$ cat src/rtl/spi_frame_sched_if.sv
// rtl/spi_frame_sched_if.sv - byte-engine side of the SPI frame scheduler
interface spi_frame_sched_if;
  logic       cs_n;
  logic       tx_valid;
  logic [7:0] tx_data;
  logic       tx_ready;
  logic       eng_busy;

  modport master (output cs_n, tx_valid, tx_data, input tx_ready, eng_busy);
  modport slave  (input cs_n, tx_valid, tx_data, output tx_ready, eng_busy);
endinterface

$ cat src/rtl/spi_frame_sched.sv
// rtl/spi_frame_sched.sv - two-requester SPI frame scheduler: round-robin grant,
// chip-select lead, preamble/type header, payload streaming, drain and inter-frame gap.
module spi_frame_sched #(
  parameter int unsigned CS_LEAD   = 112,
  parameter int unsigned CS_GAP    = 256,
  parameter logic [7:0]  PREAMBLE0 = 8'hAA,
  parameter logic [7:0]  PREAMBLE1 = 8'h55
) (
  input  logic              clk,
  input  logic              rst,
  input  logic [1:0]        req,
  input  logic [7:0]        type0,
  input  logic [7:0]        type1,
  input  logic [7:0]        len0,
  input  logic [7:0]        len1,
  input  logic [7:0]        pld0,
  input  logic [7:0]        pld1,
  output logic [1:0]        pld_rd,
  output logic [1:0]        gnt,
  output logic [1:0]        done,
  output logic              busy,
  spi_frame_sched_if.master sif
);
  typedef enum logic [2:0] {IDLE, LEAD, HDR, PLD, DRAIN, GAP} state_t;

  localparam logic [15:0] LEAD_LAST = 16'(CS_LEAD - 1);
  localparam logic [15:0] GAP_LAST  = 16'(CS_GAP - 1);

  state_t      state_q, state_d;
  logic [15:0] cnt_q, cnt_d;
  logic [1:0]  hdr_idx_q, hdr_idx_d;
  logic [7:0]  rem_q, rem_d;
  logic [7:0]  type_q, type_d;
  logic [1:0]  gnt_q, gnt_d;
  logic [1:0]  done_q, done_d;
  logic        gidx_q, gidx_d;
  logic        rr_q, rr_d;
  logic        cs_n_q, cs_n_d;
  logic        valid_c, hs_c, pick_c;
  logic [7:0]  data_c;

  // rr_q names the requester that wins when both ask at once.
  assign pick_c = (req == 2'b11) ? rr_q : req[1];

  always_ff @(posedge clk or posedge rst) begin
    if (rst) begin
      state_q   <= IDLE;
      cnt_q     <= '0;
      hdr_idx_q <= '0;
      rem_q     <= '0;
      type_q    <= '0;
      gnt_q     <= '0;
      done_q    <= '0;
      gidx_q    <= 1'b0;
      rr_q      <= 1'b0;
      cs_n_q    <= 1'b1;
    end else begin
      state_q   <= state_d;
      cnt_q     <= cnt_d;
      hdr_idx_q <= hdr_idx_d;
      rem_q     <= rem_d;
      type_q    <= type_d;
      gnt_q     <= gnt_d;
      done_q    <= done_d;
      gidx_q    <= gidx_d;
      rr_q      <= rr_d;
      cs_n_q    <= cs_n_d;
    end
  end

  always_comb begin
    state_d   = state_q;
    cnt_d     = cnt_q;
    hdr_idx_d = hdr_idx_q;
    rem_d     = rem_q;
    type_d    = type_q;
    gnt_d     = gnt_q;
    done_d    = '0;
    gidx_d    = gidx_q;
    rr_d      = rr_q;
    cs_n_d    = cs_n_q;
    pld_rd    = '0;
    data_c    = '0;
    valid_c   = (state_q == HDR) || (state_q == PLD);
    hs_c      = valid_c && sif.tx_ready;

    unique case (state_q)
      IDLE: begin
        if (|req) begin
          gidx_d  = pick_c;
          gnt_d   = pick_c ? 2'b10 : 2'b01;
          rr_d    = ~pick_c;
          type_d  = pick_c ? type1 : type0;
          rem_d   = pick_c ? len1 : len0;
          cs_n_d  = 1'b0;
          cnt_d   = '0;
          state_d = LEAD;
        end
      end
      LEAD: begin
        if (cnt_q == LEAD_LAST) begin
          cnt_d     = '0;
          hdr_idx_d = '0;
          state_d   = HDR;
        end else begin
          cnt_d = cnt_q + 16'd1;
        end
      end
      HDR: begin
        unique case (hdr_idx_q)
          2'd0:    data_c = PREAMBLE0;
          2'd1:    data_c = PREAMBLE1;
          default: data_c = type_q;
        endcase
        if (hs_c) begin
          if (hdr_idx_q == 2'd2) begin
            hdr_idx_d = '0;
            state_d   = (rem_q != 8'd0) ? PLD : DRAIN;
          end else begin
            hdr_idx_d = hdr_idx_q + 2'd1;
          end
        end
      end
      PLD: begin
        data_c = gidx_q ? pld1 : pld0;
        if (hs_c) begin
          pld_rd = gnt_q;
          rem_d  = rem_q - 8'd1;
          if (rem_q == 8'd1) state_d = DRAIN;
        end
      end
      DRAIN: begin
        // Chip select must not rise until the engine has shifted out the last bit.
        if (!sif.eng_busy) begin
          cs_n_d  = 1'b1;
          done_d  = gnt_q;
          gnt_d   = '0;
          cnt_d   = '0;
          state_d = GAP;
        end
      end
      GAP: begin
        if (cnt_q == GAP_LAST) begin
          cnt_d   = '0;
          state_d = IDLE;
        end else begin
          cnt_d = cnt_q + 16'd1;
        end
      end
      default: state_d = IDLE;
    endcase
  end

  assign sif.cs_n     = cs_n_q;
  assign sif.tx_valid = valid_c;
  assign sif.tx_data  = data_c;
  assign gnt          = gnt_q;
  assign done         = done_q;
  assign busy         = (state_q != IDLE);
endmodule

$ cat src/flat_wrapper.sv
// flat-port wrapper written by rule: the top's interface ports become plain ports
module spi_frame_sched_flat 
#(
  parameter int unsigned CS_LEAD   = 112,
  parameter int unsigned CS_GAP    = 256,
  parameter logic [7:0]  PREAMBLE0 = 8'hAA,
  parameter logic [7:0]  PREAMBLE1 = 8'h55
)
  (clk, rst, req, type0, type1, len0, len1, pld0, pld1, pld_rd, gnt, done, busy, sif_cs_n, sif_tx_valid, sif_tx_data, sif_tx_ready, sif_eng_busy);
  spi_frame_sched_if sif_i ();
  input  logic clk;
  input  logic rst;
  input  logic [1:0] req;
  input  logic [7:0] type0;
  input  logic [7:0] type1;
  input  logic [7:0] len0;
  input  logic [7:0] len1;
  input  logic [7:0] pld0;
  input  logic [7:0] pld1;
  output logic [1:0] pld_rd;
  output logic [1:0] gnt;
  output logic [1:0] done;
  output logic busy;
  output wire logic [$bits(sif_i.cs_n)-1:0] sif_cs_n;
  output wire logic [$bits(sif_i.tx_valid)-1:0] sif_tx_valid;
  output wire logic [$bits(sif_i.tx_data)-1:0] sif_tx_data;
  input wire logic [$bits(sif_i.tx_ready)-1:0] sif_tx_ready;
  input wire logic [$bits(sif_i.eng_busy)-1:0] sif_eng_busy;
  assign sif_cs_n = sif_i.cs_n;
  assign sif_tx_valid = sif_i.tx_valid;
  assign sif_tx_data = sif_i.tx_data;
  assign sif_i.tx_ready = sif_tx_ready;
  assign sif_i.eng_busy = sif_eng_busy;
  spi_frame_sched #(.CS_LEAD(CS_LEAD), .CS_GAP(CS_GAP), .PREAMBLE0(PREAMBLE0), .PREAMBLE1(PREAMBLE1)) u_core (.clk(clk), .rst(rst), .req(req), .type0(type0), .type1(type1), .len0(len0), .len1(len1), .pld0(pld0), .pld1(pld1), .pld_rd(pld_rd), .gnt(gnt), .done(done), .busy(busy), .sif(sif_i));
endmodule
$ cat config.mk
export PLATFORM = asap7
export DESIGN_NAME = spi_frame_sched_flat
export DESIGN_NICKNAME = d
export VERILOG_FILES = /design/src/rtl/spi_frame_sched_if.sv /design/src/rtl/spi_frame_sched.sv /design/src/flat_wrapper.sv
export SDC_FILE = /design/constraint.sdc
export NUM_CORES = 1
export LEC_CHECK = 0
export ABC_AREA = 1
export BUFFER_PORTS_ARGS = -buffer_cell BUFx4_ASAP7_75t_R
export CORE_ASPECT_RATIO = 0.9
export CORE_MARGIN = 1
export CORE_UTILIZATION = 52
export CORNER = TC
export CTS_CLUSTER_DIAMETER = 5
export DETAILED_ROUTE_END_ITERATION = 10
export PLACE_DENSITY = 0.77
export SETUP_SLACK_MARGIN = 50.0
export SLEW_MARGIN = 0
export SYNTH_ARGS = -nofsm -noshare
export SYNTH_HDL_FRONTEND = slang
export SYNTH_SLANG_ARGS = --single-unit
$ cat constraint.sdc
# times in ps, capacitances in fF
create_clock -name clk -period 290 [get_ports clk]
set_clock_uncertainty 10 [all_clocks]
set_input_delay 14.5 -clock clk [delete_from_list [all_inputs] [get_ports clk]]
set_output_delay 14.5 -clock clk [all_outputs]
set_load 5 [all_outputs]
==> results of run 1 <==
==> power breakdown <==
group / leakage [nW] / internal [mW] / switching (mW)
logic: 55.8 / 0.515 / 0.524
registers: 7.00 / 0.228 / 0.0418
clock network: 1.19 / 0.0579 / 0.0600
==> metrics by stage <==
| stage | setup TNS, ps | cells | instance area, um^2 |
|---|---|---|---|
| after global routing | -932 | 651 | 71.9 |
| after global placement | 0 | 549 | 60.3 |
| final | -619 | 651 | 71.9 |
| after detailed placement | 0 | 549 | 60.3 |
| after CTS | -241 | 643 | 70.9 |
| after floorplan | 0 | 397 | 50.0 |
==> sequential cells by signal, summed over array words and instances (netlist names) <==
name and count:
u_core.cnt_q 16, u_core.done 2, u_core.gidx_q 1, u_core.gnt 2
u_core.hdr_idx_q 2, u_core.rem_q 8, u_core.rr_q 1, u_core.sif.cs_n 1
u_core.state_q 3, u_core.type_q 8
==> cell families after synthesis <==
family                 Yosys count  synth area share
other                            1          0.000919
buffers and inverters           54            0.0729
AO/OA/AOI/OAI                   96             0.229
XOR/XNOR                        10            0.0337
flip-flops                      44             0.351
AND/OR/NAND/NOR                149             0.313
==> path summary, 6_finish.rpt <==
| check | start | endpoint | slack [ps] | cells after the start |
|---|---|---|---|---|
| worst max register to register | u_core.state_q[1] | u_core.cnt_q[7] | -25 | 11 |
| worst min-delay path | rst | u_core.cnt_q[7] | 3 | 4 |
| worst min register to register | u_core.rem_q[3] | u_core.rem_q[3] | 48 | 1 |
| worst max-delay path | u_core.state_q[2] | sif_tx_data[6] | -30 | 8 |
| min in group clk | type0[1] | u_core.type_q[1] | 5 | 4 |
| max in group asynchronous | rst | u_core.hdr_idx_q[0] | 182 | 5 |
==> placed cells by master, fill, tap and decap left out, types with 14 or more instances in the layout <==
cell type | synthesis | layout
AND2x2 | 18 | 14
AO21x1 | 28 | 27
BUFx2 | 3 | 54
BUFx3 | 2 | 41
BUFx4 | 0 | 58
BUFx6f | 2 | 39
DFFASRHQNx1 | 44 | 44
INVx1 | 37 | 32
NAND2x1 | 45 | 36
NAND2x2 | 8 | 17
NOR2x1 | 30 | 27
OAI21x1 | 19 | 19
TIEHIx1 | 1 | 44
==> worst min-delay path, stage by stage <==
cell and delay, ps:
BUFx2 15, BUFx4 24, BUFx2 19, INVx2 39
==> layer usage <==
metal,routed length (um),global-route usage
M7,0,0
M4,116,0.0295
M5,48,0.0245
M3,588,0.211
M2,398,0.234
M6,0,0
==> repair_timing <==
| item | in CTS | in global routing |
|---|---|---|
| pin swaps | 42 | 26 |
| gates resized for setup | 70 | 7 |
| setup buffers | 36 | 8 |
| endpoints found under the hold margin | 43 | 0 |
| hold buffers | 49 | 0 |
| setup endpoints to repair | 53 | 53 |
| cloned | 1 | 0 |
==> cell type report <==
type | count | area (um^2) | share of cell area
well taps | 66 | 1.92 | 0.0268
repair buffers | 189 | 19.1 | 0.266
flip-flops and latches | 44 | 16.7 | 0.232
inverters | 44 | 2.35 | 0.0327
tie cells | 44 | 1.92 | 0.0268
multi-input cells | 256 | 28.9 | 0.402
clock buffers | 8 | 0.948 | 0.0132
==> impl_metrics.py, run 1 <==
metrics = {
    "layout": {
        "syn2layout_area_growth_pct": 51.1,
        "final_core_util": 0.803,
        "nNetsFinal": 638,
        "diodes": 0,
        "fillers": 381,
        "drive_gt1_frac": 0.511,
    },
    "setup_path": {
        "crit_chain": "BUFx3 -> INVx5 -> NOR2x2 -> NAND2x2 -> INVx2 -> OA211x2 -> OR3x2 -> BUFx6f",
        "cp-end-kind": "primary output",
        "cp_slowest_cell": "DFFASRHQNx1",
        "cp_max_fo": 5,
        "cp.required_ps": 266,
        "startpoint_type": "flop",
        "max_stage_delay_ps": 68,
        "cp_num_buf_inv": 4,
        "crit_family": "buffers and inverters",
        "worstPathArrival_ps": 296,
        "critPathKind": "reg2out",
    },
    "route": {
        "viasPerCell": 6.34,
        "routed_wl_um": 1150,
        "wl_per_cell_um": 1.77,
        "vias": 4125,
        "drc_errors": 0,
        "final_antenna_net_count": 0,
        "first_iter_violations": 78,
        "drtPass1Iterations": 4,
    },
    "placement": {
        "place_congestion": 0.545,
        "place_ws_ps": 9.57,
        "io_buffers": 70,
        "dp_hpwl_um": 774,
    },
    "floorplanning": {
        "die_x_um": 12.1,
        "core_um2": 89.5,
        "rows": 33,
        "dieHeight_um": 11.1,
        "io-pin-count": 71,
        "dieArea_um2": 134,
        "initial_utilization": 0.532,
    },
    "timing": {
        "rsz0062_at_grt": "true",
        "finalCriticalPeriod_ps": 320,
        "post-route-period-util": 1.10,
        "worst_slew_pin_slew_ps": 116,
        "setup_violations": 45,
        "timing.fmax_mhz": 3120,
        "holdWs_ps": 3.21,
        "worst_slack_ps": -30.1,
        "final_hold_viol_count": 0,
        "slew_viol_final": 0,
        "max-slew-margin-rel": 0.639,
    },
    "clock_network": {
        "cts.sinks": 44,
        "cts_made_buffers": 5,
        "cts.path.max_buffers": 2,
        "cts_tree": "done",
        "clk_pin_slew_ps": 47,
        "clk_latency_ps": 59,
        "clock-root-buffer": "BUFx2",
        "htree_levels": 2,
    },
    "yosys": {
        "synth_top_area_cell": "DFFASRHQNx1",
        "yosysTopAreaCellShare": 0.351,
        "syn-instance-count": 354,
        "yosysMostFrequentCell": "NAND2x1",
        "yosysSeqAreaShare": 0.351,
        "synth_ff_type": "DFFASRHQNx1",
        "avgSynthCellArea_um2": 0.134,
        "synthTopCellsByArea": "DFFASRHQNx1, NAND2x1, NOR2x1",
        "ys_types": 37,
        "async_flop_share": 1.00,
        "syn_area_um2": 47.6,
        "synth_common_cells": "NAND2x1, DFFASRHQNx1, INVx1, NOR2x1, AO21x1",
        "ys_warn_count": 1,
        "ys_ff_latch": 44,
    },
    "global_route": {
        "gr-usage-all-layers": 0.102,
        "grt_pass1_vias": 3908,
        "overflow": 0,
        "grt_start_max_net_pins": 25,
        "grt_pass1_wl_um": 1810,
    },
    "pwr": {
        "power_mw": 1.43,
        "p_leak_nw": 64.0,
        "vdd_drop_max_mv": 6.40,
        "powerDensity_nw_per_um2": 19900,
    },
    "job": {
        "timing.max_cap.violations": 0,
    },
    "status": {
        "violations": "setup timing",
        "status": "finished, violations left",
    },
    "worst_hold_path": {
        "hold_class": "in2async",
    },
}
Note: power is estimated with default switching activity, not from simulation.
==> inputs of run 2 (changes only) <==
--- a/config.mk
+++ b/config.mk
@@ -5,7 +5,6 @@
 export SDC_FILE = /design/constraint.sdc
 export NUM_CORES = 1
 export LEC_CHECK = 0
-export ABC_AREA = 1
 export BUFFER_PORTS_ARGS = -buffer_cell BUFx4_ASAP7_75t_R
 export CORE_ASPECT_RATIO = 0.9
 export CORE_MARGIN = 1
@@ -13,7 +12,7 @@
 export CORNER = TC
 export CTS_CLUSTER_DIAMETER = 5
 export DETAILED_ROUTE_END_ITERATION = 10
-export PLACE_DENSITY = 0.77
+export PLACE_DENSITY = 0.78
 export SETUP_SLACK_MARGIN = 50.0
 export SLEW_MARGIN = 0
 export SYNTH_ARGS = -nofsm -noshare
==> impl_metrics.py, run 2 <==
metrics = {
    "timing": {
        "final_hold_viol_count": 0,
        "slew_viol_final": 0,
        "rsz0062_at_grt": "true",
        "post-route-period-util": 1.08,
        "max-slew-margin-rel": 0.555,
        "worst_slack_ps": -22.0,
        "setup_violations": 21,
        "timing.fmax_mhz": 3200,
        "setup_tns_ps": -157,
        "worst_slew_pin_slew_ps": 142,
        "holdWs_ps": 1.88,
        "finalCriticalPeriod_ps": 312,
    },
    "global_route": {
        "grt_pass1_vias": 3954,
        "gr-usage-all-layers": 0.132,
        "grt_pass1_wl_um": 1950,
        "overflow": 0,
        "grt_start_max_net_pins": 45,
    },
    "yosys": {
        "ys_types": 27,
        "synth_common_cells": "AO21x1, DFFASRHQNx1, INVx1, AND2x2, NAND2x1",
        "ys_warn_count": 1,
        "avgSynthCellArea_um2": 0.131,
        "syn_area_um2": 40.7,
        "synth_top_area_cell": "DFFASRHQNx1",
        "syn-instance-count": 311,
        "synthTopCellsByArea": "DFFASRHQNx1, AO21x1, AND2x2",
        "yosysMostFrequentCell": "AO21x1",
        "yosysSeqAreaShare": 0.410,
        "synth_ff_type": "DFFASRHQNx1",
        "async_flop_share": 1.00,
        "ys_ff_latch": 44,
        "yosysTopAreaCellShare": 0.410,
    },
    "floorplanning": {
        "die_x_um": 11.3,
        "dieArea_um2": 118,
        "dieHeight_um": 10.4,
        "rows": 30,
        "initial_utilization": 0.541,
        "io-pin-count": 71,
        "core_um2": 75.2,
    },
    "pwr": {
        "vdd_drop_max_mv": 7.37,
        "pwr-share-comb": 0.719,
        "swShare": 0.435,
        "power_frac_seq": 0.213,
        "powerDensity_nw_per_um2": 20200,
        "clock_power_share": 0.068,
        "internal_power_mw": 0.753,
        "p_switching_mw": 0.581,
        "p_leak_nw": 60.9,
    },
    "route": {
        "dr_wl_m3_um": 731,
        "m2Wirelength_um": 401,
        "first_iter_violations": 152,
        "routed-wl-m4_um": 208,
        "drtPass1Iterations": 4,
        "vias": 4376,
        "routed_wl_um": 1400,
        "drc_errors": 0,
        "final_antenna_net_count": 0,
        "wl_per_cell_um": 2.32,
        "viasPerCell": 7.28,
    },
    "layout": {
        "nNetsFinal": 594,
        "multiInputGateArea_um2": 24.6,
        "diodes": 0,
        "seqCellArea_um2": 16.7,
        "syn2layout_area_growth_pct": 62.4,
        "fillers": 280,
        "largest_reg_flops": 16,
        "drive_gt1_frac": 0.530,
        "final_cell_mix": "BUFx4, AO21x1, BUFx2, BUFx3",
        "final_common_cell": "BUFx4",
        "regMostFlops": "u_core.cnt_q",
        "top_regs": "u_core.cnt_q (16), u_core.rem_q (8), u_core.type_q (8)",
    },
    "setup_path": {
        "cp.required_ps": 324,
        "cp_max_fo": 3,
        "cp-end-kind": "flop",
        "worstPathArrival_ps": 346,
        "startpoint_type": "flop",
        "critPathKind": "reg2reg",
    },
    "clock_network": {
        "cts.sinks": 44,
        "cts.path.max_buffers": 2,
        "cts_tree": "done",
        "clock-root-buffer": "BUFx2",
        "htree_levels": 2,
        "clk_pin_slew_ps": 47,
        "clk_latency_ps": 60,
        "cts_made_buffers": 5,
    },
    "status": {
        "violations": "setup timing",
        "status": "finished, violations left",
    },
    "placement": {
        "place_congestion": 0.569,
        "io_buffers": 70,
        "dp_hpwl_um": 727,
    },
    "job": {
        "timing.max_cap.violations": 0,
    },
    "worst_hold_path": {
        "hold_class": "in2async",
    },
}
run 2: power by group through the flow:
stage          clock network, mW  registers [mW]  logic (mW)
2_1_floorplan                  0           0.288       0.513
5_1_grt                   0.0950           0.287       0.977
4_1_cts                   0.0879           0.279       0.869
3_5_place_dp                   0           0.289       0.658
3_3_place_gp                   0           0.288       0.652
6_report                  0.0903           0.284       0.958
run 2: cell families after synthesis:
kind of cell,after synthesis,synth area share
simple gates,110,0.246
compound gates,97,0.255
other cells,1,0.00107
xor+xnor,6,0.0236
flops,44,0.410
buf+inv,53,0.0648
run 2: worst max-delay path, cell delays in order (launching register included):
cell,delay [ps]
DFFASRHQNx1,71
OR5x1,55
OR3x1,38
OR4x1,35
OR3x1,32
XOR2x2,36
AND2x4,18
run 2: area by class of cell:
| cell class | count | area share |
|---|---|---|
| multi-input combinational | 220 | 0.371 |
| timing repair buffer | 183 | 0.281 |
| sequential | 44 | 0.252 |
| inverter | 42 | 0.0304 |
| tie | 44 | 0.0291 |
| tap | 60 | 0.0265 |
| clock buffer | 5 | 0.00551 |
| clock inverter | 3 | 0.00419 |
run 2: what timing repair did:
item / 4_1_cts / 5_1_grt
setup buffers: 28 / 14
gates resized for setup: 84 / 9
pin swaps: 53 / 36
hold endpoints to repair: 55 / 1
setup endpoints to repair: 54 / 56
cloned: 8 / 2
hold buffers: 38 / 1
run 2: layer usage:
| metal | part of all wire | vias to the layer above | GRT usage |
|---|---|---|---|
| M6 | 0 | 0 | 0 |
| M2 | 0.29 | 2296 | 0.271 |
| M4 | 0.15 | 65 | 0.0415 |
| M3 | 0.52 | 496 | 0.282 |
| M7 | 0 | - | 0 |
| M5 | 0.039 | 0 | 0.0486 |
| M1 | - | 1519 | - |
run 2: worst paths after layout:
path	cells after the start	to	startpoint	slack [ps]
setup / recovery	6	u_core.cnt_q[12]	u_core.cnt_q[4]	-22
hold / removal	4	u_core.done[0]	rst	2
setup reg to reg	6	u_core.cnt_q[12]	u_core.cnt_q[4]	-22
hold reg to reg	1	u_core.sif.cs_n	u_core.sif.cs_n	47
max in group asynchronous	4	u_core.sif.cs_n	rst	204
min in group clk	4	u_core.rem_q[7]	len0[7]	2
run 2: through the flow:
stage / utilization / setup WS (ps) / power, mW / area (um^2) / cells
floorplan: - / -38.9 / 0.801 / 43.5 / 354
global placement: 0.717 / -5.07 / 0.940 / 54.0 / 502
detailed placement: 0.717 / -8.20 / 0.947 / 54.0 / 502
CTS: 0.849 / -14.7 / 1.24 / 63.9 / 584
global route: 0.879 / -25.5 / 1.36 / 66.1 / 601
finish: 0.879 / -22.0 / 1.33 / 66.1 / 601
